`src/rtl/fdiv_arbiter.sv`:
```
// Round-robin arbiter that shares one iterative FP divider among N requesters.
// A watchdog turns a divide that never completes (divide by zero) into an error response.
module fdiv_arbiter #(
  parameter int N       = 4,
  parameter int ID_W    = 2,
  parameter int TIMEOUT = 40
) (
  input  logic              clk,
  input  logic              rst,
  input  logic [N-1:0]      req_valid,
  input  logic [N*32-1:0]   req_a,
  input  logic [N*32-1:0]   req_b,
  output logic [N-1:0]      req_ready,
  output logic              rsp_valid,
  output logic [ID_W-1:0]   rsp_id,
  output logic [31:0]       rsp_q,
  output logic              rsp_err,
  output logic              busy,
  output logic              div_start,
  output logic [31:0]       div_a,
  output logic [31:0]       div_b,
  input  logic [31:0]       div_q,
  input  logic              div_valid
);

  localparam int TW = $clog2(TIMEOUT + 1);

  typedef enum logic [1:0] {
    IDLE  = 2'd0,
    ISSUE = 2'd1,
    WAIT  = 2'd2,
    RESP  = 2'd3
  } state_t;

  state_t            state_r, state_s;
  logic [ID_W-1:0]   rr_ptr_r, gnt_id_r, gnt_idx_s, cand_s;
  logic [ID_W:0]     sum_s;
  logic              gnt_found_s, hit_s, timeout_s;
  logic [31:0]       sel_a_s, sel_b_s;
  logic [TW-1:0]     timer_r;
  logic [N-1:0]      req_ready_r;
  logic              rsp_valid_r, rsp_err_r, busy_r, div_start_r;
  logic [ID_W-1:0]   rsp_id_r;
  logic [31:0]       rsp_q_r, div_a_r, div_b_r;

  // Signed infinity returned when the watchdog aborts a divide.
  function automatic logic [31:0] abort_q(input logic [31:0] a, input logic [31:0] b);
    return {a[31] ^ b[31], 8'hFF, 23'h000000};
  endfunction

  assign timeout_s = (timer_r == TW'(TIMEOUT - 1));

  // Round-robin search starting at rr_ptr, wrapping modulo N.
  always_comb begin
    gnt_found_s = 1'b0;
    gnt_idx_s   = {ID_W{1'b0}};
    sum_s       = {(ID_W+1){1'b0}};
    cand_s      = {ID_W{1'b0}};
    hit_s       = 1'b0;
    for (int k = 0; k < N; k++) begin
      sum_s       = {1'b0, rr_ptr_r} + (ID_W+1)'(k);
      cand_s      = (sum_s >= (ID_W+1)'(N)) ? ID_W'(sum_s - (ID_W+1)'(N)) : sum_s[ID_W-1:0];
      hit_s       = req_valid[cand_s] & ~gnt_found_s;
      gnt_idx_s   = hit_s ? cand_s : gnt_idx_s;
      gnt_found_s = gnt_found_s | hit_s;
    end
    sel_a_s = req_a[{gnt_idx_s, 5'd0} +: 32];
    sel_b_s = req_b[{gnt_idx_s, 5'd0} +: 32];
  end

  // Next-state logic.
  always_comb begin
    state_s = state_r;
    case (state_r)
      IDLE:    state_s = gnt_found_s ? ISSUE : IDLE;
      ISSUE:   state_s = WAIT;
      WAIT:    state_s = (div_valid || timeout_s) ? RESP : WAIT;
      RESP:    state_s = IDLE;
      default: state_s = IDLE;
    endcase
  end

  // State register.
  always_ff @(posedge clk or posedge rst) begin
    if (rst) begin
      state_r <= IDLE;
    end else begin
      state_r <= state_s;
    end
  end

  // Datapath and registered outputs; pulses are set on the transition into their state.
  always_ff @(posedge clk or posedge rst) begin
    if (rst) begin
      rr_ptr_r    <= {ID_W{1'b0}};
      gnt_id_r    <= {ID_W{1'b0}};
      timer_r     <= {TW{1'b0}};
      req_ready_r <= {N{1'b0}};
      rsp_valid_r <= 1'b0;
      rsp_id_r    <= {ID_W{1'b0}};
      rsp_q_r     <= 32'h00000000;
      rsp_err_r   <= 1'b0;
      busy_r      <= 1'b0;
      div_start_r <= 1'b0;
      div_a_r     <= 32'h00000000;
      div_b_r     <= 32'h00000000;
    end else begin
      req_ready_r <= {N{1'b0}};
      div_start_r <= 1'b0;
      rsp_valid_r <= 1'b0;
      busy_r      <= (state_s != IDLE);
      case (state_r)
        IDLE: begin
          if (gnt_found_s) begin
            gnt_id_r    <= gnt_idx_s;
            div_a_r     <= sel_a_s;
            div_b_r     <= sel_b_s;
            req_ready_r <= {{(N-1){1'b0}}, 1'b1} << gnt_idx_s;
            div_start_r <= 1'b1;
          end
        end
        ISSUE: timer_r <= {TW{1'b0}};
        WAIT: begin
          timer_r <= timer_r + TW'(1);
          if (div_valid) begin
            rsp_q_r     <= div_q;
            rsp_err_r   <= 1'b0;
            rsp_valid_r <= 1'b1;
            rsp_id_r    <= gnt_id_r;
          end else if (timeout_s) begin
            rsp_q_r     <= abort_q(div_a_r, div_b_r);
            rsp_err_r   <= 1'b1;
            rsp_valid_r <= 1'b1;
            rsp_id_r    <= gnt_id_r;
          end
        end
        RESP: rr_ptr_r <= (gnt_id_r == ID_W'(N - 1)) ? {ID_W{1'b0}} : gnt_id_r + ID_W'(1);
        default: ;
      endcase
    end
  end

  assign req_ready = req_ready_r;
  assign rsp_valid = rsp_valid_r;
  assign rsp_id    = rsp_id_r;
  assign rsp_q     = rsp_q_r;
  assign rsp_err   = rsp_err_r;
  assign busy      = busy_r;
  assign div_start = div_start_r;
  assign div_a     = div_a_r;
  assign div_b     = div_b_r;

endmodule
```
`config.mk`:
```
export PLATFORM = ihp-sg13g2
export DESIGN_NAME = fdiv_arbiter
export DESIGN_NICKNAME = d
export VERILOG_FILES = /design/src/rtl/fdiv_arbiter.sv
export SDC_FILE = /design/constraint.sdc
export NUM_CORES = 1
export LEC_CHECK = 0
export ABC_AREA = 1
export ABC_CLOCK_PERIOD_IN_PS = 6300
export BUFFER_PORTS_ARGS = -buffer_cell sg13g2_buf_4
export CAP_MARGIN = 20
export CORE_MARGIN = 30
export CORE_UTILIZATION = 45
export CTS_BUF_LIST = sg13g2_buf_8
export DETAILED_ROUTE_END_ITERATION = 7
export GPL_TIMING_DRIVEN = 0
export PLACE_DENSITY_LB_ADDON = 0.08
export SLEW_MARGIN = 20
export SYNTH_ARGS = -nofsm -noshare
export SYNTH_HDL_FRONTEND = slang
export SYNTH_SLANG_ARGS = --single-unit
export TNS_END_PERCENT = 20
```
`constraint.sdc`:
```
create_clock -name clk -period 6.3 [get_ports clk]
set_input_delay 0.945 -clock clk [delete_from_list [all_inputs] [get_ports clk]]
set_output_delay 0.945 -clock clk [all_outputs]
set_load 0.1 [all_outputs]
```
`ihp-sg13g2_excerpts/config.mk`:
```
# Excerpt of ihp-sg13g2/config.mk
# The design's config.mk overrides what is set with ?=.
export DONT_USE_CELLS += \
sg13g2_lgcp_1 \
sg13g2_sighold \
sg13g2_slgcp_1 \
sg13g2_dfrbp_2
export IO_PLACER_V ?= Metal2
export IO_PLACER_H ?= Metal3
export CORE_MARGIN ?= 17.5
export PLACE_DENSITY ?= 0.65
export MIN_ROUTING_LAYER    ?= Metal2
export MAX_ROUTING_LAYER    ?= Metal5
```
`ihp-sg13g2_excerpts/tech.lef`:
```
# Excerpt of ihp-sg13g2/lef/sg13g2_tech.lef
LAYER Metal1
  TYPE ROUTING ;
  DIRECTION HORIZONTAL ;
  PITCH 0.42 ;
  WIDTH 0.16 ;
END Metal1
LAYER Metal2
  TYPE ROUTING ;
  DIRECTION VERTICAL ;
  PITCH 0.48 ;
  WIDTH 0.20 ;
END Metal2
LAYER Metal3
  TYPE ROUTING ;
  DIRECTION HORIZONTAL ;
  PITCH 0.42 ;
  WIDTH 0.20 ;
END Metal3
LAYER Metal4
  TYPE ROUTING ;
  DIRECTION VERTICAL ;
  PITCH 0.48 ;
  WIDTH 0.20 ;
END Metal4
LAYER Metal5
  TYPE ROUTING ;
  DIRECTION HORIZONTAL ;
  PITCH 0.42 ;
  WIDTH 0.20 ;
END Metal5
# Excerpt of ihp-sg13g2/lef/sg13g2_stdcell.lef
SITE CoreSite
  CLASS CORE ;
  SIZE 0.48 BY 3.78 ;
END CoreSite
```
`ihp-sg13g2_excerpts/setRC.tcl`:
```
# Excerpt of ihp-sg13g2/setRC.tcl
# Resistance in kohm and capacitance in pF, per um of wire. Final timing uses extracted values instead.
set_layer_rc -layer Metal2 -resistance 2.53519E-03 -capacitance 1.69121E-04
set_layer_rc -layer Metal3 -resistance 1.54329E-03 -capacitance 1.82832E-04
set_layer_rc -layer Metal4 -resistance 6.31424E-04 -capacitance 1.66454E-04
set_layer_rc -layer Metal5 -resistance 6.84051E-04 -capacitance 8.57431E-05
set_wire_rc -signal -resistance 2.07259E-03 -capacitance 1.73072E-04
set_wire_rc -clock -resistance 2.48603E-03 -capacitance 1.44812E-04
```
`ihp-sg13g2_excerpts/cells.lib`:
```
/* Excerpt of the cell library that the flow read, with its values unchanged. Cells: for some kinds
   of gate, the type with the most total area after synthesis of the first run. It also covers part
   of the worst setup path after synthesis of the first run. Some of that path's arcs have their
   delay table, with only the index points near the path's slews and loads. The other tables are
   samples, cut to their first index points. Other cells, attributes and tables are omitted. */
/* ihp-sg13g2/lib/sg13g2_stdcell_typ_1p20V_25C.lib */
library (sg13g2_stdcell_typ_1p20V_25C) {
  delay_model : table_lookup;
  capacitive_load_unit (1,pf);
  leakage_power_unit : "1pW";
  time_unit : "1ns";
  voltage_unit : "1V";
  input_threshold_pct_fall : 50;
  input_threshold_pct_rise : 50;
  nom_temperature : 25;
  nom_voltage : 1.2;
  output_threshold_pct_fall : 50;
  output_threshold_pct_rise : 50;
  slew_lower_threshold_pct_fall : 20;
  slew_lower_threshold_pct_rise : 20;
  slew_upper_threshold_pct_fall : 80;
  slew_upper_threshold_pct_rise : 80;
  operating_conditions (sg13g2_stdcell_typ_1p20V_25C) {
    process : 1;
    temperature : 25;
    voltage : 1.2;
  }
  lu_table_template (TIMING_DELAY_7x7ds1) {
    variable_1 : input_net_transition;
    variable_2 : total_output_net_capacitance;
  }
  power_lut_template (passive_POWER_7x1ds1) {
    variable_1 : input_transition_time;
  }
  cell (sg13g2_buf_8) {
    area : 23.5872;
    cell_leakage_power : 692.69;
    pin (X) {
      direction : "output";
      function : "A";
      timing () {
        related_pin : "A";
        timing_sense : positive_unate;
        timing_type : combinational;
        cell_rise (TIMING_DELAY_7x7ds1) {
          index_1 ("0.0186, 0.0966");
          index_2 ("0.001, 0.1872");
          values ( \
            "0.0558704, 0.128711", \
            "0.0936785, 0.167695" \
          );
        }
      }
    }
    pin (A) {
      direction : "input";
      capacitance : 0.00856578;
      rise_capacitance : 0.00870885;
      fall_capacitance : 0.00842272;
    }
  }
  cell (sg13g2_dfrbpq_1) {
    area : 48.9888;
    cell_leakage_power : 510.516;
    pin (Q) {
      direction : "output";
      function : "IQ";
    }
    pin (CLK) {
      direction : "input";
      capacitance : 0.00276968;
      rise_capacitance : 0.00296935;
      fall_capacitance : 0.00253673;
      internal_power () {
        rise_power (passive_POWER_7x1ds1) {
          index_1 ("0.0186, 0.0966, 0.174");
          values ( \
            "0.0110468, 0.0106605, 0.0106869" \
          );
        }
      }
    }
    pin (D) {
      direction : "input";
      capacitance : 0.00141962;
      rise_capacitance : 0.00140953;
      fall_capacitance : 0.00142972;
    }
    pin (RESET_B) {
      direction : "input";
      capacitance : 0.00508666;
      rise_capacitance : 0.00509659;
      fall_capacitance : 0.00507838;
    }
    ff (IQ,IQN) {
      clear : "RESET_B'";
      clocked_on : "CLK";
      next_state : "D";
    }
  }
  cell (sg13g2_inv_1) {
    area : 5.4432;
    cell_leakage_power : 63.0032;
    pin (Y) {
      direction : "output";
      function : "!(A)";
      timing () {
        related_pin : "A";
        timing_sense : negative_unate;
        timing_type : combinational;
        cell_fall (TIMING_DELAY_7x7ds1) {
          index_1 ("0.0186, 0.0966, 0.174");
          index_2 ("0.001, 0.0234");
          values ( \
            "0.0198838, 0.0721482", \
            "0.0396842, 0.11785", \
            "0.0504068, 0.151895" \
          );
        }
      }
    }
    pin (A) {
      direction : "input";
      capacitance : 0.00286745;
      rise_capacitance : 0.0029192;
      fall_capacitance : 0.00281571;
    }
  }
  cell (sg13g2_nand2_2) {
    area : 10.8864;
    pin (Y) {
      direction : "output";
      function : "!(A*B)";
      timing () {
        related_pin : "A";
        timing_sense : negative_unate;
        timing_type : combinational;
        cell_rise (TIMING_DELAY_7x7ds1) {
          index_1 ("0.0186, 0.0966");
          index_2 ("0.001, 0.0468");
          values ( \
            "0.0204448, 0.0866931", \
            "0.0389719, 0.129352" \
          );
        }
      }
      timing () {
        related_pin : "B";
        timing_sense : negative_unate;
        timing_type : combinational;
        cell_fall (TIMING_DELAY_7x7ds1) {
          index_1 ("0.0186, 0.0966, 0.174");
          index_2 ("0.001, 0.0468");
          values ( \
            "0.0335398, 0.133185", \
            "0.0573555, 0.170153", \
            "0.0707263, 0.201703" \
          );
        }
      }
    }
    pin (A) {
      direction : "input";
      capacitance : 0.00559162;
      rise_capacitance : 0.00568422;
      fall_capacitance : 0.00549903;
    }
    pin (B) {
      direction : "input";
      capacitance : 0.00571313;
      rise_capacitance : 0.00595231;
      fall_capacitance : 0.00547395;
    }
  }
  cell (sg13g2_nand3_1) {
    area : 9.072;
    cell_leakage_power : 87.1848;
    pin (Y) {
      direction : "output";
      function : "!(A*B*C)";
      timing () {
        related_pin : "A";
        timing_sense : negative_unate;
        timing_type : combinational;
        cell_fall (TIMING_DELAY_7x7ds1) {
          index_1 ("0.0186, 0.0966");
          index_2 ("0.001, 0.0234");
          values ( \
            "0.0439296, 0.180243", \
            "0.0694206, 0.217081" \
          );
        }
      }
    }
    pin (A) {
      direction : "input";
      capacitance : 0.00287977;
      rise_capacitance : 0.00291574;
      fall_capacitance : 0.0028438;
    }
    pin (B) {
      direction : "input";
      capacitance : 0.00300949;
      rise_capacitance : 0.00311491;
      fall_capacitance : 0.00290407;
    }
    pin (C) {
      direction : "input";
      capacitance : 0.00297917;
      rise_capacitance : 0.00310025;
      fall_capacitance : 0.00285809;
    }
  }
  cell (sg13g2_nor2_1) {
    area : 7.2576;
    pin (Y) {
      direction : "output";
      function : "!(A+B)";
      timing () {
        related_pin : "B";
        timing_sense : negative_unate;
        timing_type : combinational;
        cell_fall (TIMING_DELAY_7x7ds1) {
          index_1 ("0.0966, 0.174, 0.3294");
          index_2 ("0.001, 0.0234");
          values ( \
            "0.0431965, 0.119781", \
            "0.0545436, 0.154157", \
            "0.0688692, 0.205559" \
          );
        }
      }
    }
    pin (A) {
      direction : "input";
      capacitance : 0.00304068;
      rise_capacitance : 0.00301218;
      fall_capacitance : 0.00306918;
    }
    pin (B) {
      direction : "input";
      capacitance : 0.00291906;
      rise_capacitance : 0.00299277;
      fall_capacitance : 0.00284534;
    }
  }
  cell (sg13g2_nor2_2) {
    area : 10.8864;
    pin (Y) {
      direction : "output";
      function : "!(A+B)";
      timing () {
        related_pin : "B";
        timing_sense : negative_unate;
        timing_type : combinational;
        cell_fall (TIMING_DELAY_7x7ds1) {
          index_1 ("0.0186, 0.0966");
          index_2 ("0.001, 0.0234");
          values ( \
            "0.0197571, 0.0476104", \
            "0.0386333, 0.0870498" \
          );
        }
      }
    }
    pin (A) {
      direction : "input";
      capacitance : 0.00580332;
      rise_capacitance : 0.0057576;
      fall_capacitance : 0.00584904;
    }
    pin (B) {
      direction : "input";
      capacitance : 0.00560432;
      rise_capacitance : 0.00575112;
      fall_capacitance : 0.00545751;
    }
  }
  cell (sg13g2_nor2b_2) {
    area : 12.7008;
    cell_leakage_power : 219.031;
    pin (Y) {
      direction : "output";
      function : "!(A+!B_N)";
    }
    pin (A) {
      direction : "input";
      capacitance : 0.00567165;
      rise_capacitance : 0.00582798;
      fall_capacitance : 0.00551533;
    }
    pin (B_N) {
      direction : "input";
      capacitance : 0.00268047;
      rise_capacitance : 0.00272502;
      fall_capacitance : 0.00263592;
    }
  }
}
```
# Word-level counts from Yosys, hierarchy flattened
# Index checks and enable logic that the tools add are counted.
[op_classes] n_reduce_logical=7 add_sub_neg=9 bitwise=10 magnitude_cmp=8 n_eq_ne=5 shift=3 n_mux=34
[ops] op="variable part select 128 x 8 -> 32 bit" count=2
[ops] op="two-way mux 32 bit" count=2
[ops] op="two-way mux 2 bit" count=11
[ops] op="two-way mux 1 bit" count=13
[ops] op="less-than comparator 2 x 3 -> 1 bit (second input constant)" count=4
[ops] op="case mux 6 bit (2 select lines)" count=1
[ops] op=">= comparator 3 bit (second input constant)" count=3
[ops] op="binary-select mux 1 bit (select 2 bit)" count=4
[ops] op="two-way mux 4 bit" count=2
[ops] op="case mux 2 bit (4 select lines)" count=1
[ops] op="subtractor 2 x 1 -> 2 bit (second input constant)" count=4
[ops] op="adder 2 x 2 -> 3 bit (second input constant)" count=2
[ops] op="adder 6 x 1 -> 6 bit (second input constant)" count=1
[ops] op="equality test 2 bit (second input constant)" count=3
[ops] op="equality test 6 bit (second input constant)" count=1
[ops] op="nonzero test 2 bit" count=3
[ops] op="AND reduction 2 bit" count=2
[ops] op="<< shifter 1 x 2 -> 4 bit (first input constant)" count=1
[ops] op="adder 2 x 1 -> 3 bit (second input constant)" count=1
[ops] op="AND 1 bit" count=3
[ops] op=">= comparator 2 x 3 -> 1 bit (second input constant)" count=1
[ops] op="NOT 1 bit" count=3
[ops] op="OR 1 bit" count=3
[ops] op="adder 2 x 1 -> 2 bit (second input constant)" count=1
[ops] op="other kinds (4)" count=4
[word_totals] regBits=118 out_inout_bits=106 elab_cells=89

# Logic depth before layout (Yosys ltp)
# Gate-level depths: netlist of the first run.
[logic_depth] depth_word=16 ltp_mapped=17 mapped_depth_nobuf=14

# Least setup slack after synthesis of the first run
# OpenSTA, ideal clock, no wires.
[synth_path] kind="input-to-reg" from="input req_valid[3]" to="register div_b_r[14], in the netlist div_b[14]" setup_time_ns=0.118 arrival_time_ns=1.875 required_time_ns=6.182 cell_stages=16 n_path_buf=3 path_slack_ns=4.307 cell_sequence="inv_1 nand2_1 nand2_2 nor2b_1 nor2_1 nand2_1 nand3_1 nand2_2 buf_8 nor2_2 buf_8 buf_16 nand2_2 nand3_1 nor2b_1 nor2b_2"
[synth_via] elab_chain_cells=12
[synth_rtl] element="start, declared" line_no="10" text="input logic [N-1:0] req_valid,"
[synth_rtl] element="binary-select mux 1 bit (select 2 bit)" line_no="63" text="hit_s = req_valid[cand_s] & ~gnt_found_s;"
[synth_rtl] element="two-way mux 1 bit (not written as such)" line_no="63"
[synth_rtl] element="NOT 1 bit" line_no="63"
[synth_rtl] element="AND 1 bit" line_no="63"
[synth_rtl] element="OR 1 bit" line_no="65" text="gnt_found_s = gnt_found_s | hit_s;"
[synth_rtl] element="NOT 1 bit" line_no="63"
[synth_rtl] element="AND 1 bit" line_no="63"
[synth_rtl] element="OR 1 bit" line_no="65"
[synth_rtl] element="NOT 1 bit" line_no="63"
[synth_rtl] element="AND 1 bit" line_no="63"
[synth_rtl] element="two-way mux 2 bit or OR 1 bit (tied branches)" line_no="64, 65"
[synth_rtl] element="variable part select 128 x 8 -> 32 bit or AND reduction 2 bit (tied branches)"
[synth_rtl] element="end signal, assigned" line_no="117" text="div_b_r <= sel_b_s;"
[synth_rtl] element="end, declared" line_no="44" text="logic [31:0] rsp_q_r, div_a_r, div_b_r;"
# Several ways; a longest one is shown, not always the timed one. The select of a mux whose other input is x is not followed.
# A chain may end at the register's enable or synchronous reset.

# Worst setup path in the final report of the first run
[layout_path] from="input req_valid[1]" to="register div_b_r[1], in the netlist div_b[1]"
# Same word-level chain as after synthesis.

# Use of the excerpt's cells after synthesis of the first run
[synth_cell_usage] cell_type="dfrbpq_1" count=118 area_um2=5780.7
[synth_cell_usage] cell_type="nand3_1" count=197 area_um2=1787.2
[synth_cell_usage] cell_type="nor2b_2" count=81 area_um2=1028.8
[synth_cell_usage] cell_type="buf_8" count=27 area_um2=636.9
[synth_cell_usage] cell_type="nor2_1" count=80 area_um2=580.6
[synth_cell_usage] cell_type="nand2_2" count=47 area_um2=511.7
[synth_cell_usage] cell_type="inv_1" count=57 area_um2=310.3
[synth_cell_usage] cell_type="nor2_2" count=21 area_um2=228.6
[synth_cell_usage] cell_type="types not in the excerpt (20)" count=340 area_um2=3207.6
[synth_cell_usage] cell_type="all cells" count=968 area_um2=14072.2

# Slew, load and delay along the worst setup path after synthesis of the first run
# OpenSTA, ideal clock, no wires.
[synth_path_start] kind="input-to-reg" port_arrival_ns=0.9450
[synth_arcs] cell_type="inv_1" arc="A->Y" edges="rise->fall" in_slew_ns=0.0000 load_pF=0.0057 cell_delay_ns=0.0248 out_arrival_ns=0.9698
[synth_arcs] cell_type="nand2_1" arc="A->Y" edges="fall->rise" in_slew_ns=0.0205 load_pF=0.0060 cell_delay_ns=0.0375 out_arrival_ns=1.0074
[synth_arcs] cell_type="nand2_2" arc="B->Y" edges="rise->fall" in_slew_ns=0.0386 load_pF=0.0057 cell_delay_ns=0.0502 out_arrival_ns=1.0576
[synth_arcs] cell_type="nor2b_1" arc="A->Y" edges="fall->rise" in_slew_ns=0.0333 load_pF=0.0117 cell_delay_ns=0.1043 out_arrival_ns=1.1619
[synth_arcs] cell_type="nor2_1" arc="B->Y" edges="rise->fall" in_slew_ns=0.1157 load_pF=0.0028 cell_delay_ns=0.0528 out_arrival_ns=1.2147
[synth_arcs] cell_type="nand2_1" arc="A->Y" edges="fall->rise" in_slew_ns=0.0348 load_pF=0.0060 cell_delay_ns=0.0425 out_arrival_ns=1.2572
[synth_arcs] cell_type="nand3_1" arc="B->Y" edges="rise->fall" in_slew_ns=0.0403 load_pF=0.0055 cell_delay_ns=0.0882 out_arrival_ns=1.3454
[synth_arcs] cell_type="nand2_2" arc="A->Y" edges="fall->rise" in_slew_ns=0.0723 load_pF=0.0087 cell_delay_ns=0.0471 out_arrival_ns=1.3926
[synth_arcs] cell_type="buf_8" arc="A->X" edges="rise->rise" in_slew_ns=0.0393 load_pF=0.0342 cell_delay_ns=0.0790 out_arrival_ns=1.4716
[synth_arcs] cell_type="nor2_2" arc="B->Y" edges="rise->fall" in_slew_ns=0.0313 load_pF=0.0084 cell_delay_ns=0.0332 out_arrival_ns=1.5047
[synth_arcs] cell_type="buf_8" arc="A->X" edges="fall->fall" in_slew_ns=0.0289 load_pF=0.0813 cell_delay_ns=0.0963 out_arrival_ns=1.6010
[synth_arcs] cell_type="buf_16" arc="A->X" edges="fall->fall" in_slew_ns=0.0458 load_pF=0.0550 cell_delay_ns=0.0857 out_arrival_ns=1.6867
[synth_arcs] cell_type="nand2_2" arc="A->Y" edges="fall->rise" in_slew_ns=0.0270 load_pF=0.0029 cell_delay_ns=0.0253 out_arrival_ns=1.7120
[synth_arcs] cell_type="nand3_1" arc="A->Y" edges="rise->fall" in_slew_ns=0.0178 load_pF=0.0028 cell_delay_ns=0.0549 out_arrival_ns=1.7669
[synth_arcs] cell_type="nor2b_1" arc="A->Y" edges="fall->rise" in_slew_ns=0.0502 load_pF=0.0058 cell_delay_ns=0.0743 out_arrival_ns=1.8412
[synth_arcs] cell_type="nor2b_2" arc="A->Y" edges="rise->fall" in_slew_ns=0.0719 load_pF=0.0014 cell_delay_ns=0.0339 out_arrival_ns=1.8751
[synth_capture] arrival_time_ns=1.8751 required_time_ns=6.1819 path_slack_ns=4.3068

==> reports/results.txt, run 1 <==
cell with the most instances on the worst path -> sg13g2_nand2_2
synth unique cells -> 28
max-slew headroom at the worst pin -> 84.9%
Main synth FF type -> sg13g2_dfrbpq_1
drc violations -> 0
count of fill cells added during filler insertion -> 1496
RSZ-0062 raised after global routing -> no
number of design-rule violations left by the first detailed-router iteration -> 427
Die Ht -> 237 um
netlist area before placement -> 0.0141 mm^2
mean number of vias per cell -> 5.50
pins over their fanout limit -> 1
TritonCTS clock tree -> built
capturing element type of the critical path -> flop
count of buffering cells on the critical path with inverters included -> 6
Sum Neg Setup Slack -> 0 ns
worst-case clock skew -> 0.00678 ns
maximum count of clock buffers along a single path -> 3
portion of the post-synthesis area used by sequential elements -> 41.1%
Area growth syn-to-layout -> 54.2%
total number of vias -> 8308
clock latency at the later pin of the worst-skew pair -> 0.30 ns
Tap Cells -> 0
standard-cell row count -> 46
count of nets after finishing -> 1798
largest fanout of any net on the critical path -> 8
status -> finished with violations
post-synthesis cell count -> 968
family of cells with the greatest summed delay on the critical path -> buffers and inverters
CTS clk-pin slew, worst paths -> 0.02 ns
Worst path slowest cell -> sg13g2_buf_1
type of the worst setup path -> in -> reg
initial antenna violation count -> 0
Inserted Clock Buffers -> 49
Top-Level Pins -> 401
pin count of the biggest net entering global routing -> 17
width of the chip -> 237 um
syn nets -> 1263
overall routed net length -> 51900 um
endpoint of the lowest-slack register-to-register path -> div_b[1]$_DFFE_PP0P_
antenna cell count -> 0
Die ar. -> 0.0561 mm^2
critical path cell sequence -> buf_4 -> nand2_2 -> nand2_2 -> nor2_1 -> nand4_1 -> nand2_1 -> nor2b_1 -> buf_4 -> nor2_2 -> buf_8 -> buf_1 -> buf_16 -> buf_1 -> nand2_2 -> nand3_1 -> nor2b_2 -> nor2b_2
vias in the first global route -> 8870
ANT nets after route -> 0
estimated wirelength of the detail-placed design -> 44100 um
minimum setup slack among reg-to-reg paths -> 3.79 ns
number of placed cells counting well taps -> 1452
crit share post-route -> 41.9%
total of buffers placed on input and output ports -> 400
initial core utilization -> 45.9%
max-capacitance violation count -> 0
max-slew violations -> 0
root buf cell -> sg13g2_buf_8
min-delay worst type -> reg -> reg
worst hold slack across all endpoints -> 0.294 ns
number of hold-repair buffers added at the cts stage -> 0
startpoint type of the worst setup path -> input pin
total of flip-flops plus latches after synthesis -> 118
biggest cell delay along the critical path -> 0.31 ns
total grt overflow -> 0
Avg WL per Cell -> 34.4 um
global-route wire length before repair -> 72000 um
total of endpoints with negative setup slack in the final report -> 0
Synthesis Warnings -> 1
endpoint of the worst hold path -> timer_r[5]$_DFFE_PP0P_
cells taking the most area after synthesis -> sg13g2_dfrbpq_1 41%, sg13g2_nand3_1 13%, sg13g2_nor2b_2 7.3%
worst reg2reg startpoint -> rr_ptr_r[0]$_DFFE_PP0P_
worst endpoint data arrival time -> 2.82 ns
final critical-path required period -> 2.64 ns
iteration count of the initial detailed-routing pass -> 5
area of the core -> 0.0306 mm^2
number of resized instances in the post-cts repair step -> 0
hold wc startpoint -> timer_r[5]$_DFFE_PP0P_
top cell type's share of synthesized area -> 41.1%
maximum clock frequency -> 378 MHz
worst hold path stage count -> 1
required time worst endpoint -> 6.48 ns
number of levels the H-tree was split into -> 5
violated checks -> fanout limit
Tot GR Track Use -> 12.0%
slew at the pin closest to its max-slew limit -> 0.379 ns
number of hold-slack violations in the final timing report -> 0
Reg2Reg Depth -> 17
final standard cell count with taps included and fillers excluded -> 1511
post-CTS setup buffers -> 0
Synth area leader -> sg13g2_dfrbpq_1
layout cell share with drive strength beyond 1 -> 43.4%
routability congestion estimate -> 0.610
clock sink total -> 118
Mean Syn Cell Area -> 14.5 um^2
-- stage by stage --
step / cell area [um^2] / util, % / setup WS (ns)
after floorplan: 14100 / - / 3.13
after global placement: 19900 / 64.9 / 2.18
after detailed placement: 20500 / 66.9 / 3.38
after CTS: 21700 / 70.8 / 3.69
after global routing: 21700 / 70.8 / 3.56
final: 21700 / 70.8 / 3.66
-- cell usage in the layout (no fill, tap or decap), types with 8 or more instances in the layout --
master | synthesis | layout
sg13g2_buf_1 | 14 | 98
sg13g2_nand2_2 | 47 | 47
sg13g2_nor2b_1 | 84 | 84
sg13g2_a22oi_1 | 8 | 8
sg13g2_nor2_1 | 80 | 80
sg13g2_nor2b_2 | 81 | 81
sg13g2_buf_8 | 27 | 76
sg13g2_o21ai_1 | 30 | 30
sg13g2_buf_4 | 10 | 410
sg13g2_a21oi_1 | 23 | 23
sg13g2_inv_1 | 57 | 67
sg13g2_nand2_1 | 87 | 87
sg13g2_nand3_1 | 197 | 197
sg13g2_buf_2 | 12 | 12
sg13g2_nand2b_1 | 50 | 50
sg13g2_nor2_2 | 21 | 21
sg13g2_dfrbpq_1 | 118 | 118
-- worst max path at each step --
| stage | start | to | slack, ns | depth (start not counted) |
|---|---|---|---|---|
| 2_1_floorplan | rst | busy$_DFF_PP0_ | 3.13 | 1 |
| 3_3_place_gp | rst | div_a[5]$_DFFE_PP0P_ | 2.18 | 2 |
| 3_5_place_dp | req_valid[1] | div_b[1]$_DFFE_PP0P_ | 3.38 | 17 |
| 4_1_cts | req_valid[1] | div_b[1]$_DFFE_PP0P_ | 3.69 | 19 |
| 5_1_grt | req_valid[1] | div_b[1]$_DFFE_PP0P_ | 3.56 | 19 |
| 6_report | req_valid[1] | div_b[1]$_DFFE_PP0P_ | 3.66 | 17 |
-- synthesized netlist by cell type, types with 10 or more instances --
cell	instances
sg13g2_a21oi_1	23
sg13g2_buf_1	14
sg13g2_buf_2	12
sg13g2_buf_4	10
sg13g2_buf_8	27
sg13g2_dfrbpq_1	118
sg13g2_inv_1	57
sg13g2_nand2_1	87
sg13g2_nand2_2	47
sg13g2_nand2b_1	50
sg13g2_nand3_1	197
sg13g2_nor2_1	80
sg13g2_nor2_2	21
sg13g2_nor2b_1	84
sg13g2_nor2b_2	81
sg13g2_o21ai_1	30
-- flip-flops by register name, indices dropped and copies added (netlist names) --
name	cells
rr_ptr_r	2
rsp_err	1
div_b	32
rsp_valid	1
div_start	1
div_a	32
busy	1
req_ready	4
timer_r	6
rsp_id	2
gnt_id_r	2
state_r	2
rsp_q	32
-- area by class of cell --
class / instances / area [um^2] / area share (%)
Buffer: 68 / 1220 / 5.62
Clock buffer: 49 / 1160 / 5.33
Clock inverter: 10 / 54.4 / 0.251
Inverter: 59 / 328 / 1.51
Multi-Input combinational cell: 723 / 6740 / 31.1
Sequential cell: 118 / 5780 / 26.6
Timing Repair Buffer: 484 / 6420 / 29.6
-- cell families (layout without fill, tap and decap cells) --
group / count (synthesis) / count (layout) / synth area share (%)
AO/OA/AOI/OAI: 65 / 65 / 4.42
XOR/XNOR: 3 / 3 / 0.309
buffers and inverters: 127 / 670 / 11.0
flip-flops: 118 / 118 / 41.1
multiplexers: 2 / 2 / 0.258
AND/OR/NAND/NOR: 653 / 653 / 42.9
-- routing by layer --
metal	track usage [%]	wire, um	part of all wire, %	vias up
Metal5	0	21	0.040	-
Metal4	0.141	1560	3.0	2
Metal1	-	-	-	4289
Metal2	28.6	26100	50	3831
Metal3	20.2	24200	47	186
Power of run 1 is left out: the tool's default activity adds up to more than one toggle a clock period on the data nets, which glitch-free logic cannot reach.
==> inputs of run 2 (changes only) <==
--- a/config.mk
+++ b/config.mk
@@ -6,7 +6,7 @@
 export NUM_CORES = 1
 export LEC_CHECK = 0
 export ABC_AREA = 1
-export ABC_CLOCK_PERIOD_IN_PS = 6300
+export ABC_CLOCK_PERIOD_IN_PS = 2460
 export BUFFER_PORTS_ARGS = -buffer_cell sg13g2_buf_4
 export CAP_MARGIN = 20
 export CORE_MARGIN = 30
==> constraint.sdc (replaced) <==
create_clock -name clk -period 2.46 [get_ports clk]
set_input_delay 0.369 -clock clk [delete_from_list [all_inputs] [get_ports clk]]
set_output_delay 0.369 -clock clk [all_outputs]
set_load 0.1 [all_outputs]
==> run 2 against run 1 <==
  * The flow still finishes with violations (fanout limit)
  * Critical path depth is 1 higher
  * Sequential cell count stayed put
  * Wire length down 0.31%
  * Non-clock buffer count grew 1
  * Hold slack got worse by 0.064 ns
  * Worst setup slack got worse by 3.5 ns
  * Via count rose by 0.65%
  * Count of clock-buffer cells in the layout is the same
  * Largest cell class unchanged
  * Highest routed layer unchanged
==> reports/results.txt, run 2 (synthesized netlist as in run 1, its figures left out) <==
max-slew violations -> 0 (unchanged)
initial core utilization -> 45.9% (unchanged)
min-delay worst type -> in -> reg (was reg -> reg)
width of the chip -> 237 um (unchanged)
number of placed cells counting well taps -> 1453 (was 1452)
CTS clk-pin slew, worst paths -> 0.02 ns (about the same)
maximum clock frequency -> 437 MHz
violated checks -> fanout limit (unchanged)
final standard cell count with taps included and fillers excluded -> 1512 (was 1511)
worst hold slack across all endpoints -> 0.230 ns (was 0.294 ns)
iteration count of the initial detailed-routing pass -> 4 (was 5)
maximum count of clock buffers along a single path -> 3 (unchanged)
overall routed net length -> 51800 um (was 51900 um)
Die Ht -> 237 um (unchanged)
drc violations -> 0 (unchanged)
max-capacitance violation count -> 0 (unchanged)
number of levels the H-tree was split into -> 5 (unchanged)
standard-cell row count -> 46 (unchanged)
clock latency at the later pin of the worst-skew pair -> 0.30 ns (about the same)
slew at the pin closest to its max-slew limit -> 0.324 ns (was 0.379 ns)
total of endpoints with negative setup slack in the final report -> 0 (unchanged)
critical path cell sequence -> buf_16 -> buf_1 -> xnor2_1 -> nor2_2 -> nor2_2 -> nand2_1 -> nand3_1 -> nand2_2 -> buf_8 -> nor2_2 -> buf_8 -> buf_2 -> buf_16 -> buf_1 -> nand2_2 -> nand3_1 -> nor2b_2 -> nor2b_2 (was buf_4 -> nand2_2 -> nand2_2 -> nor2_1 -> nand4_1 -> nand2_1 -> nor2b_1 -> buf_4 -> nor2_2 -> buf_8 -> buf_1 -> buf_16 -> buf_1 -> nand2_2 -> nand3_1 -> nor2b_2 -> nor2b_2)
max-slew headroom at the worst pin -> 87.1% (was 84.9%)
number of hold-slack violations in the final timing report -> 0 (unchanged)
Inserted Clock Buffers -> 49 (unchanged)
Sum Neg Setup Slack -> 0 ns (unchanged)
cell with the most instances on the worst path -> sg13g2_nor2_2 (was sg13g2_nand2_2)
root buf cell -> sg13g2_buf_8 (unchanged)
Setup Slack @ Placement -> 0.0177 ns (was 3.38 ns)
Die ar. -> 0.0561 mm^2 (unchanged)
crit share post-route -> 93.0%
layout cell share with drive strength beyond 1 -> 43.5% (was 43.4%)
area taken by multi-input logic gates -> 0.00674 mm^2 (unchanged)
post-CTS setup buffers -> 0 (unchanged)
initial antenna violation count -> 0 (unchanged)
Avg WL per Cell -> 34.2 um (was 34.4 um)
count of fill cells added during filler insertion -> 1495 (was 1496)
mean number of vias per cell -> 5.53 (was 5.50)
leading cell type in the layout, fill and taps excluded -> sg13g2_buf_4 (unchanged)
sequential cell area in the final layout -> 0.00578 mm^2 (unchanged)
number of resized instances in the post-cts repair step -> 0 (unchanged)
required time worst endpoint -> 2.65 ns (was 6.48 ns)
final critical-path required period -> 2.29 ns
largest fanout of any net on the critical path -> 8 (unchanged)
top library cells by usage in the layout, fill and taps aside -> 410 x sg13g2_buf_4, 197 x sg13g2_nand3_1, 118 x sg13g2_dfrbpq_1 (unchanged)
clock sink total -> 118 (unchanged)
worst-case clock skew -> 0.0115 ns (was 0.00678 ns)
total of buffers placed on input and output ports -> 400 (unchanged)
biggest cell delay along the critical path -> 0.27 ns (was 0.31 ns)
worst endpoint data arrival time -> 2.48 ns (was 2.82 ns)
Tot GR Track Use -> 12.0% (about the same)
global-route wire length before repair -> 72000 um (about the same)
pin count of the biggest net entering global routing -> 17 (unchanged)
total number of vias -> 8362 (was 8308)
Area growth syn-to-layout -> 54.3% (was 54.2%)
Worst path slowest cell -> sg13g2_buf_1 (unchanged)
number of design-rule violations left by the first detailed-router iteration -> 475 (was 427)
capturing element type of the critical path -> flop (unchanged)
ANT nets after route -> 0 (unchanged)
RSZ-0062 raised after global routing -> no (unchanged)
antenna cell count -> 0 (unchanged)
area of the core -> 0.0306 mm^2 (unchanged)
routability congestion estimate -> 0.610 (about the same)
estimated wirelength of the detail-placed design -> 44100 um (about the same)
vias in the first global route -> 8810 (was 8870)
pins over their fanout limit -> 1 (unchanged)
number of hold-repair buffers added at the cts stage -> 0 (unchanged)
Top-Level Pins -> 401 (unchanged)
startpoint type of the worst setup path -> flop (was input pin)
count of nets after finishing -> 1799 (was 1798)
Tap Cells -> 0 (unchanged)
TritonCTS clock tree -> built (unchanged)
total grt overflow -> 0 (unchanged)
final worst setup slack -> 0.171 ns (was 3.66 ns)
status -> finished with violations (unchanged)
type of the worst setup path -> reg -> reg (was in -> reg)
[run 2: metal layers]
layer | wire (um) | GRT usage, % | share of wire (%) | vias to the layer above
Metal1 | - | - | - | 4290
Metal2 | 26100 | 28.8 | 50 | 3854
Metal3 | 24100 | 19.9 | 46 | 216
Metal4 | 1550 | 0.204 | 3.0 | 2
Metal5 | 26 | 0 | 0.050 | -
[run 2: area by class of cell]
cell class | count | share of cell area, %
plain buffers | 68 | 5.62
flip-flops and latches | 118 | 26.6
clock buffers | 49 | 5.32
repair buffers | 485 | 29.6
inverters | 59 | 1.52
clock inverters | 10 | 0.251
multi-input cells | 723 | 31.1
[run 2: through the flow]
step | instance area [um^2] | util, %
2_1_floorplan | 14100 | -
3_3_place_gp | 19900 | 64.9
3_5_place_dp | 20500 | 66.9
4_1_cts | 21700 | 70.9
5_1_grt | 21700 | 70.9
6_report | 21700 | 70.9
[run 2: worst paths after layout]
path / startpoint / to / slack [ns] / depth (start not counted)
max: rr_ptr_r[0]$_DFFE_PP0P_ / div_b[2]$_DFFE_PP0P_ / 0.17 / 18
min: div_q[17] / rsp_q[17]$_DFFE_PP0P_ / 0.23 / 3
max reg2reg: rr_ptr_r[0]$_DFFE_PP0P_ / div_b[2]$_DFFE_PP0P_ / 0.17 / 18
min reg2reg: rsp_q[17]$_DFFE_PP0P_ / rsp_q[17]$_DFFE_PP0P_ / 0.30 / 2
max in group asynchronous: rst / rsp_q[26]$_DFFE_PP0P_ / 1.25 / 6
min in group asynchronous: rst / rsp_q[15]$_DFFE_PP0P_ / 0.55 / 4
[run 2: critical path, delay by kind of cell, from the launching register on]
family | cells | cell delay, ns
buffers and inverters | 7 | 1.05
XOR/XNOR | 1 | 0.18
AND/OR/NAND/NOR | 10 | 0.68
flip-flops | 1 | 0.25
Power of run 2 is left out for the same reason.
==> inputs of run 3 (changes only) <==
--- a/config.mk
+++ b/config.mk
@@ -6,7 +6,7 @@
 export NUM_CORES = 1
 export LEC_CHECK = 0
 export ABC_AREA = 1
-export ABC_CLOCK_PERIOD_IN_PS = 2460
+export ABC_CLOCK_PERIOD_IN_PS = 1900
 export BUFFER_PORTS_ARGS = -buffer_cell sg13g2_buf_4
 export CAP_MARGIN = 20
 export CORE_MARGIN = 30
@@ -15,6 +15,7 @@
 export DETAILED_ROUTE_END_ITERATION = 7
 export GPL_TIMING_DRIVEN = 0
 export PLACE_DENSITY_LB_ADDON = 0.08
+export RECOVER_POWER = 25
 export SLEW_MARGIN = 20
 export SYNTH_ARGS = -nofsm -noshare
 export SYNTH_HDL_FRONTEND = slang
==> constraint.sdc (replaced) <==
create_clock -name clk -period 1.9 [get_ports clk]
set_input_delay 0.285 -clock clk [delete_from_list [all_inputs] [get_ports clk]]
set_output_delay 0.285 -clock clk [all_outputs]
set_load 0.1 [all_outputs]
==> run 3 against run 2 <==
  * The run still ends with fanout limit unresolved
  * Final area rose by 0.96%
  * Die area did not move
  * Sequential share of layout area fell by 0.25 points
  * Clock skew barely moved
  * Global-route usage barely moved
  * Via count barely moved
  * Critical path depth fell by 2
==> reports/results.txt, run 3 (synthesized netlist as in run 1, its figures left out) <==
maximum clock frequency -> 555 MHz (was 437 MHz)
violated checks -> fanout limit (unchanged)
layout cell share with drive strength beyond 1 -> 45.8% (was 43.5%)
CTS clk-pin slew, worst paths -> 0.02 ns (about the same)
Worst path slowest cell -> sg13g2_dfrbpq_2 (was sg13g2_buf_1)
vias in the first global route -> 8805 (was 8810)
overall routed net length -> 51900 um (was 51800 um)
number of levels the H-tree was split into -> 5 (unchanged)
clock latency at the later pin of the worst-skew pair -> 0.31 ns (was 0.30 ns)
type of the worst setup path -> reg -> reg (unchanged)
minimum setup slack among reg-to-reg paths -> 0.1 ns (was 0.17 ns)
Tot GR Track Use -> 12.0% (about the same)
Setup Slack @ Placement -> -0.542 ns (was 0.0177 ns)
final worst setup slack -> 0.0983 ns (was 0.171 ns)
biggest cell delay along the critical path -> 0.22 ns (was 0.27 ns)
largest fanout of any net on the critical path -> 8 (unchanged)
critical path cell sequence -> buf_16 -> buf_4 -> xnor2_1 -> nor2_2 -> nor2_2 -> nand3_1 -> nor2b_1 -> buf_4 -> buf_8 -> buf_4 -> buf_8 -> buf_2 -> nand3_1 -> nand3_1 -> nor2b_1 -> nor2b_2 (was buf_16 -> buf_1 -> xnor2_1 -> nor2_2 -> nor2_2 -> nand2_1 -> nand3_1 -> nand2_2 -> buf_8 -> nor2_2 -> buf_8 -> buf_2 -> buf_16 -> buf_1 -> nand2_2 -> nand3_1 -> nor2b_2 -> nor2b_2)
routability congestion estimate -> 0.610 (unchanged)
area of the core -> 0.0306 mm^2 (unchanged)
post-layout util -> 71.6% (was 70.9%)
total number of vias -> 8361 (was 8362)
pins over their fanout limit -> 1 (unchanged)
number of hold-slack violations in the final timing report -> 0 (unchanged)
endpoint of the lowest-slack register-to-register path -> div_b[8]$_DFFE_PP0P_ (was div_b[2]$_DFFE_PP0P_)
final critical-path required period -> 1.80 ns (was 2.29 ns)
Inserted Clock Buffers -> 49 (unchanged)
hold wc startpoint -> div_q[17] (unchanged)
initial antenna violation count -> 0 (unchanged)
worst-case clock skew -> 0.0120 ns (was 0.0115 ns)
Reg2Reg Depth -> 16 (was 18)
total of buffers placed on input and output ports -> 400 (unchanged)
slew at the pin closest to its max-slew limit -> 0.276 ns (was 0.324 ns)
mean number of vias per cell -> 5.53 (about the same)
global-route wire length before repair -> 72200 um (was 72000 um)
number of design-rule violations left by the first detailed-router iteration -> 379 (was 475)
estimated wirelength of the detail-placed design -> 44100 um (unchanged)
capturing element type of the critical path -> flop (unchanged)
top library cells by usage in the layout, fill and taps aside -> 425 x sg13g2_buf_4, 197 x sg13g2_nand3_1, 117 x sg13g2_dfrbpq_1 (was 410 x sg13g2_buf_4, 197 x sg13g2_nand3_1, 118 x sg13g2_dfrbpq_1)
required time worst endpoint -> 2.08 ns (was 2.65 ns)
clock sink total -> 118 (unchanged)
antenna cell count -> 0 (unchanged)
Avg WL per Cell -> 34.3 um (was 34.2 um)
instance area after placement -> 0.0205 mm^2 (unchanged)
leading cell type in the layout, fill and taps excluded -> sg13g2_buf_4 (unchanged)
drc violations -> 0 (unchanged)
max-slew violations -> 0 (unchanged)
ANT nets after route -> 0 (unchanged)
crit share post-route -> 94.8% (was 93.0%)
total of endpoints with negative setup slack in the final report -> 0 (unchanged)
total grt overflow -> 0 (unchanged)
Die Ht -> 237 um (unchanged)
endpoint of the worst hold path -> rsp_q[17]$_DFFE_PP0P_ (unchanged)
iteration count of the initial detailed-routing pass -> 5 (was 4)
initial core utilization -> 45.9% (unchanged)
min-delay worst type -> in -> reg (unchanged)
count of fill cells added during filler insertion -> 1474 (was 1495)
status -> finished with violations (unchanged)
worst endpoint data arrival time -> 1.98 ns (was 2.48 ns)
Die ar. -> 0.0561 mm^2 (unchanged)
maximum count of clock buffers along a single path -> 3 (unchanged)
root buf cell -> sg13g2_buf_8 (unchanged)
count of nets after finishing -> 1800 (was 1799)
width of the chip -> 237 um (unchanged)
post-route design area -> 0.0219 mm^2 (was 0.0217 mm^2)
max-slew headroom at the worst pin -> 89.0% (was 87.1%)
Tap Cells -> 0 (unchanged)
worst hold path stage count -> 3 (unchanged)
max-capacitance violation count -> 0 (unchanged)
worst reg2reg startpoint -> rr_ptr_r[0]$_DFFE_PP0P_ (unchanged)
standard-cell row count -> 46 (unchanged)
Area growth syn-to-layout -> 55.8% (was 54.3%)
TritonCTS clock tree -> built (unchanged)
Top-Level Pins -> 401 (unchanged)
pin count of the biggest net entering global routing -> 17 (unchanged)
startpoint type of the worst setup path -> flop (unchanged)
## run 3: changes by cell type in the layout (fill, tap and decap cells not counted), sizes merged
cell / delta
dlygate4sd2: +1
## run 3: routing by layer
metal | routed length [um] | GRT usage (%) | vias up
Metal3 | 24100 | 19.9 | 188
Metal2 | 26400 | 28.9 | 3883
Metal1 | - | - | 4288
Metal5 | 25 | 0 | -
Metal4 | 1360 | 0.173 | 2
## run 3: cell type report
class / count / area [um^2] / share of cell area [%]
inverters: 59 / 328 / 1.50
plain buffers: 68 / 1220 / 5.56
clock inverters: 10 / 54.4 / 0.248
clock buffers: 49 / 1160 / 5.27
multi-input cells: 723 / 6760 / 30.8
flip-flops and latches: 118 / 5780 / 26.4
repair buffers: 486 / 6620 / 30.2
## run 3: how the worst max path moves through the flow
stage / slack (ns) / endpoint / start
2_1_floorplan: 0.37 / busy$_DFF_PP0_ / rst
3_3_place_gp: -0.16 / div_a[5]$_DFFE_PP0P_ / rst
3_5_place_dp: -0.54 / div_b[2]$_DFFE_PP0P_ / rr_ptr_r[0]$_DFFE_PP0P_
4_1_cts: 0.0002 / div_b[21]$_DFFE_PP0P_ / rr_ptr_r[0]$_DFFE_PP0P_
5_1_grt: -0.005 / div_b[3]$_DFFE_PP0P_ / rr_ptr_r[0]$_DFFE_PP0P_
6_report: 0.1 / div_b[8]$_DFFE_PP0P_ / rr_ptr_r[0]$_DFFE_PP0P_
## run 3: worst max-delay path, delay by kind of cell (launching register included)
kind	cells	cell delay (ns)
xor+xnor	1	0.14
buf+inv	7	0.69
flops	1	0.22
simple gates	8	0.65
## run 3: what timing repair did
action                                  in CTS  in global routing
endpoints found under the setup margin      67                 60
pin swaps                                    1                  9
setup buffers                                0                  1
hold buffers                                 0                  0
gates resized for setup                     35                 25
## run 3: per-stage QoR
step | instances | hold WS, ns | TNS (ns)
3_5_place_dp | 1453 | 0.286 | -21.27
4_1_cts | 1512 | 0.122 | 0
3_3_place_gp | 1368 | 0.282 | -14.29
6_report | 1513 | 0.145 | 0
2_1_floorplan | 968 | 0.271 | 0
5_1_grt | 1513 | 0.104 | -0.0129
Power of run 3 is left out for the same reason.
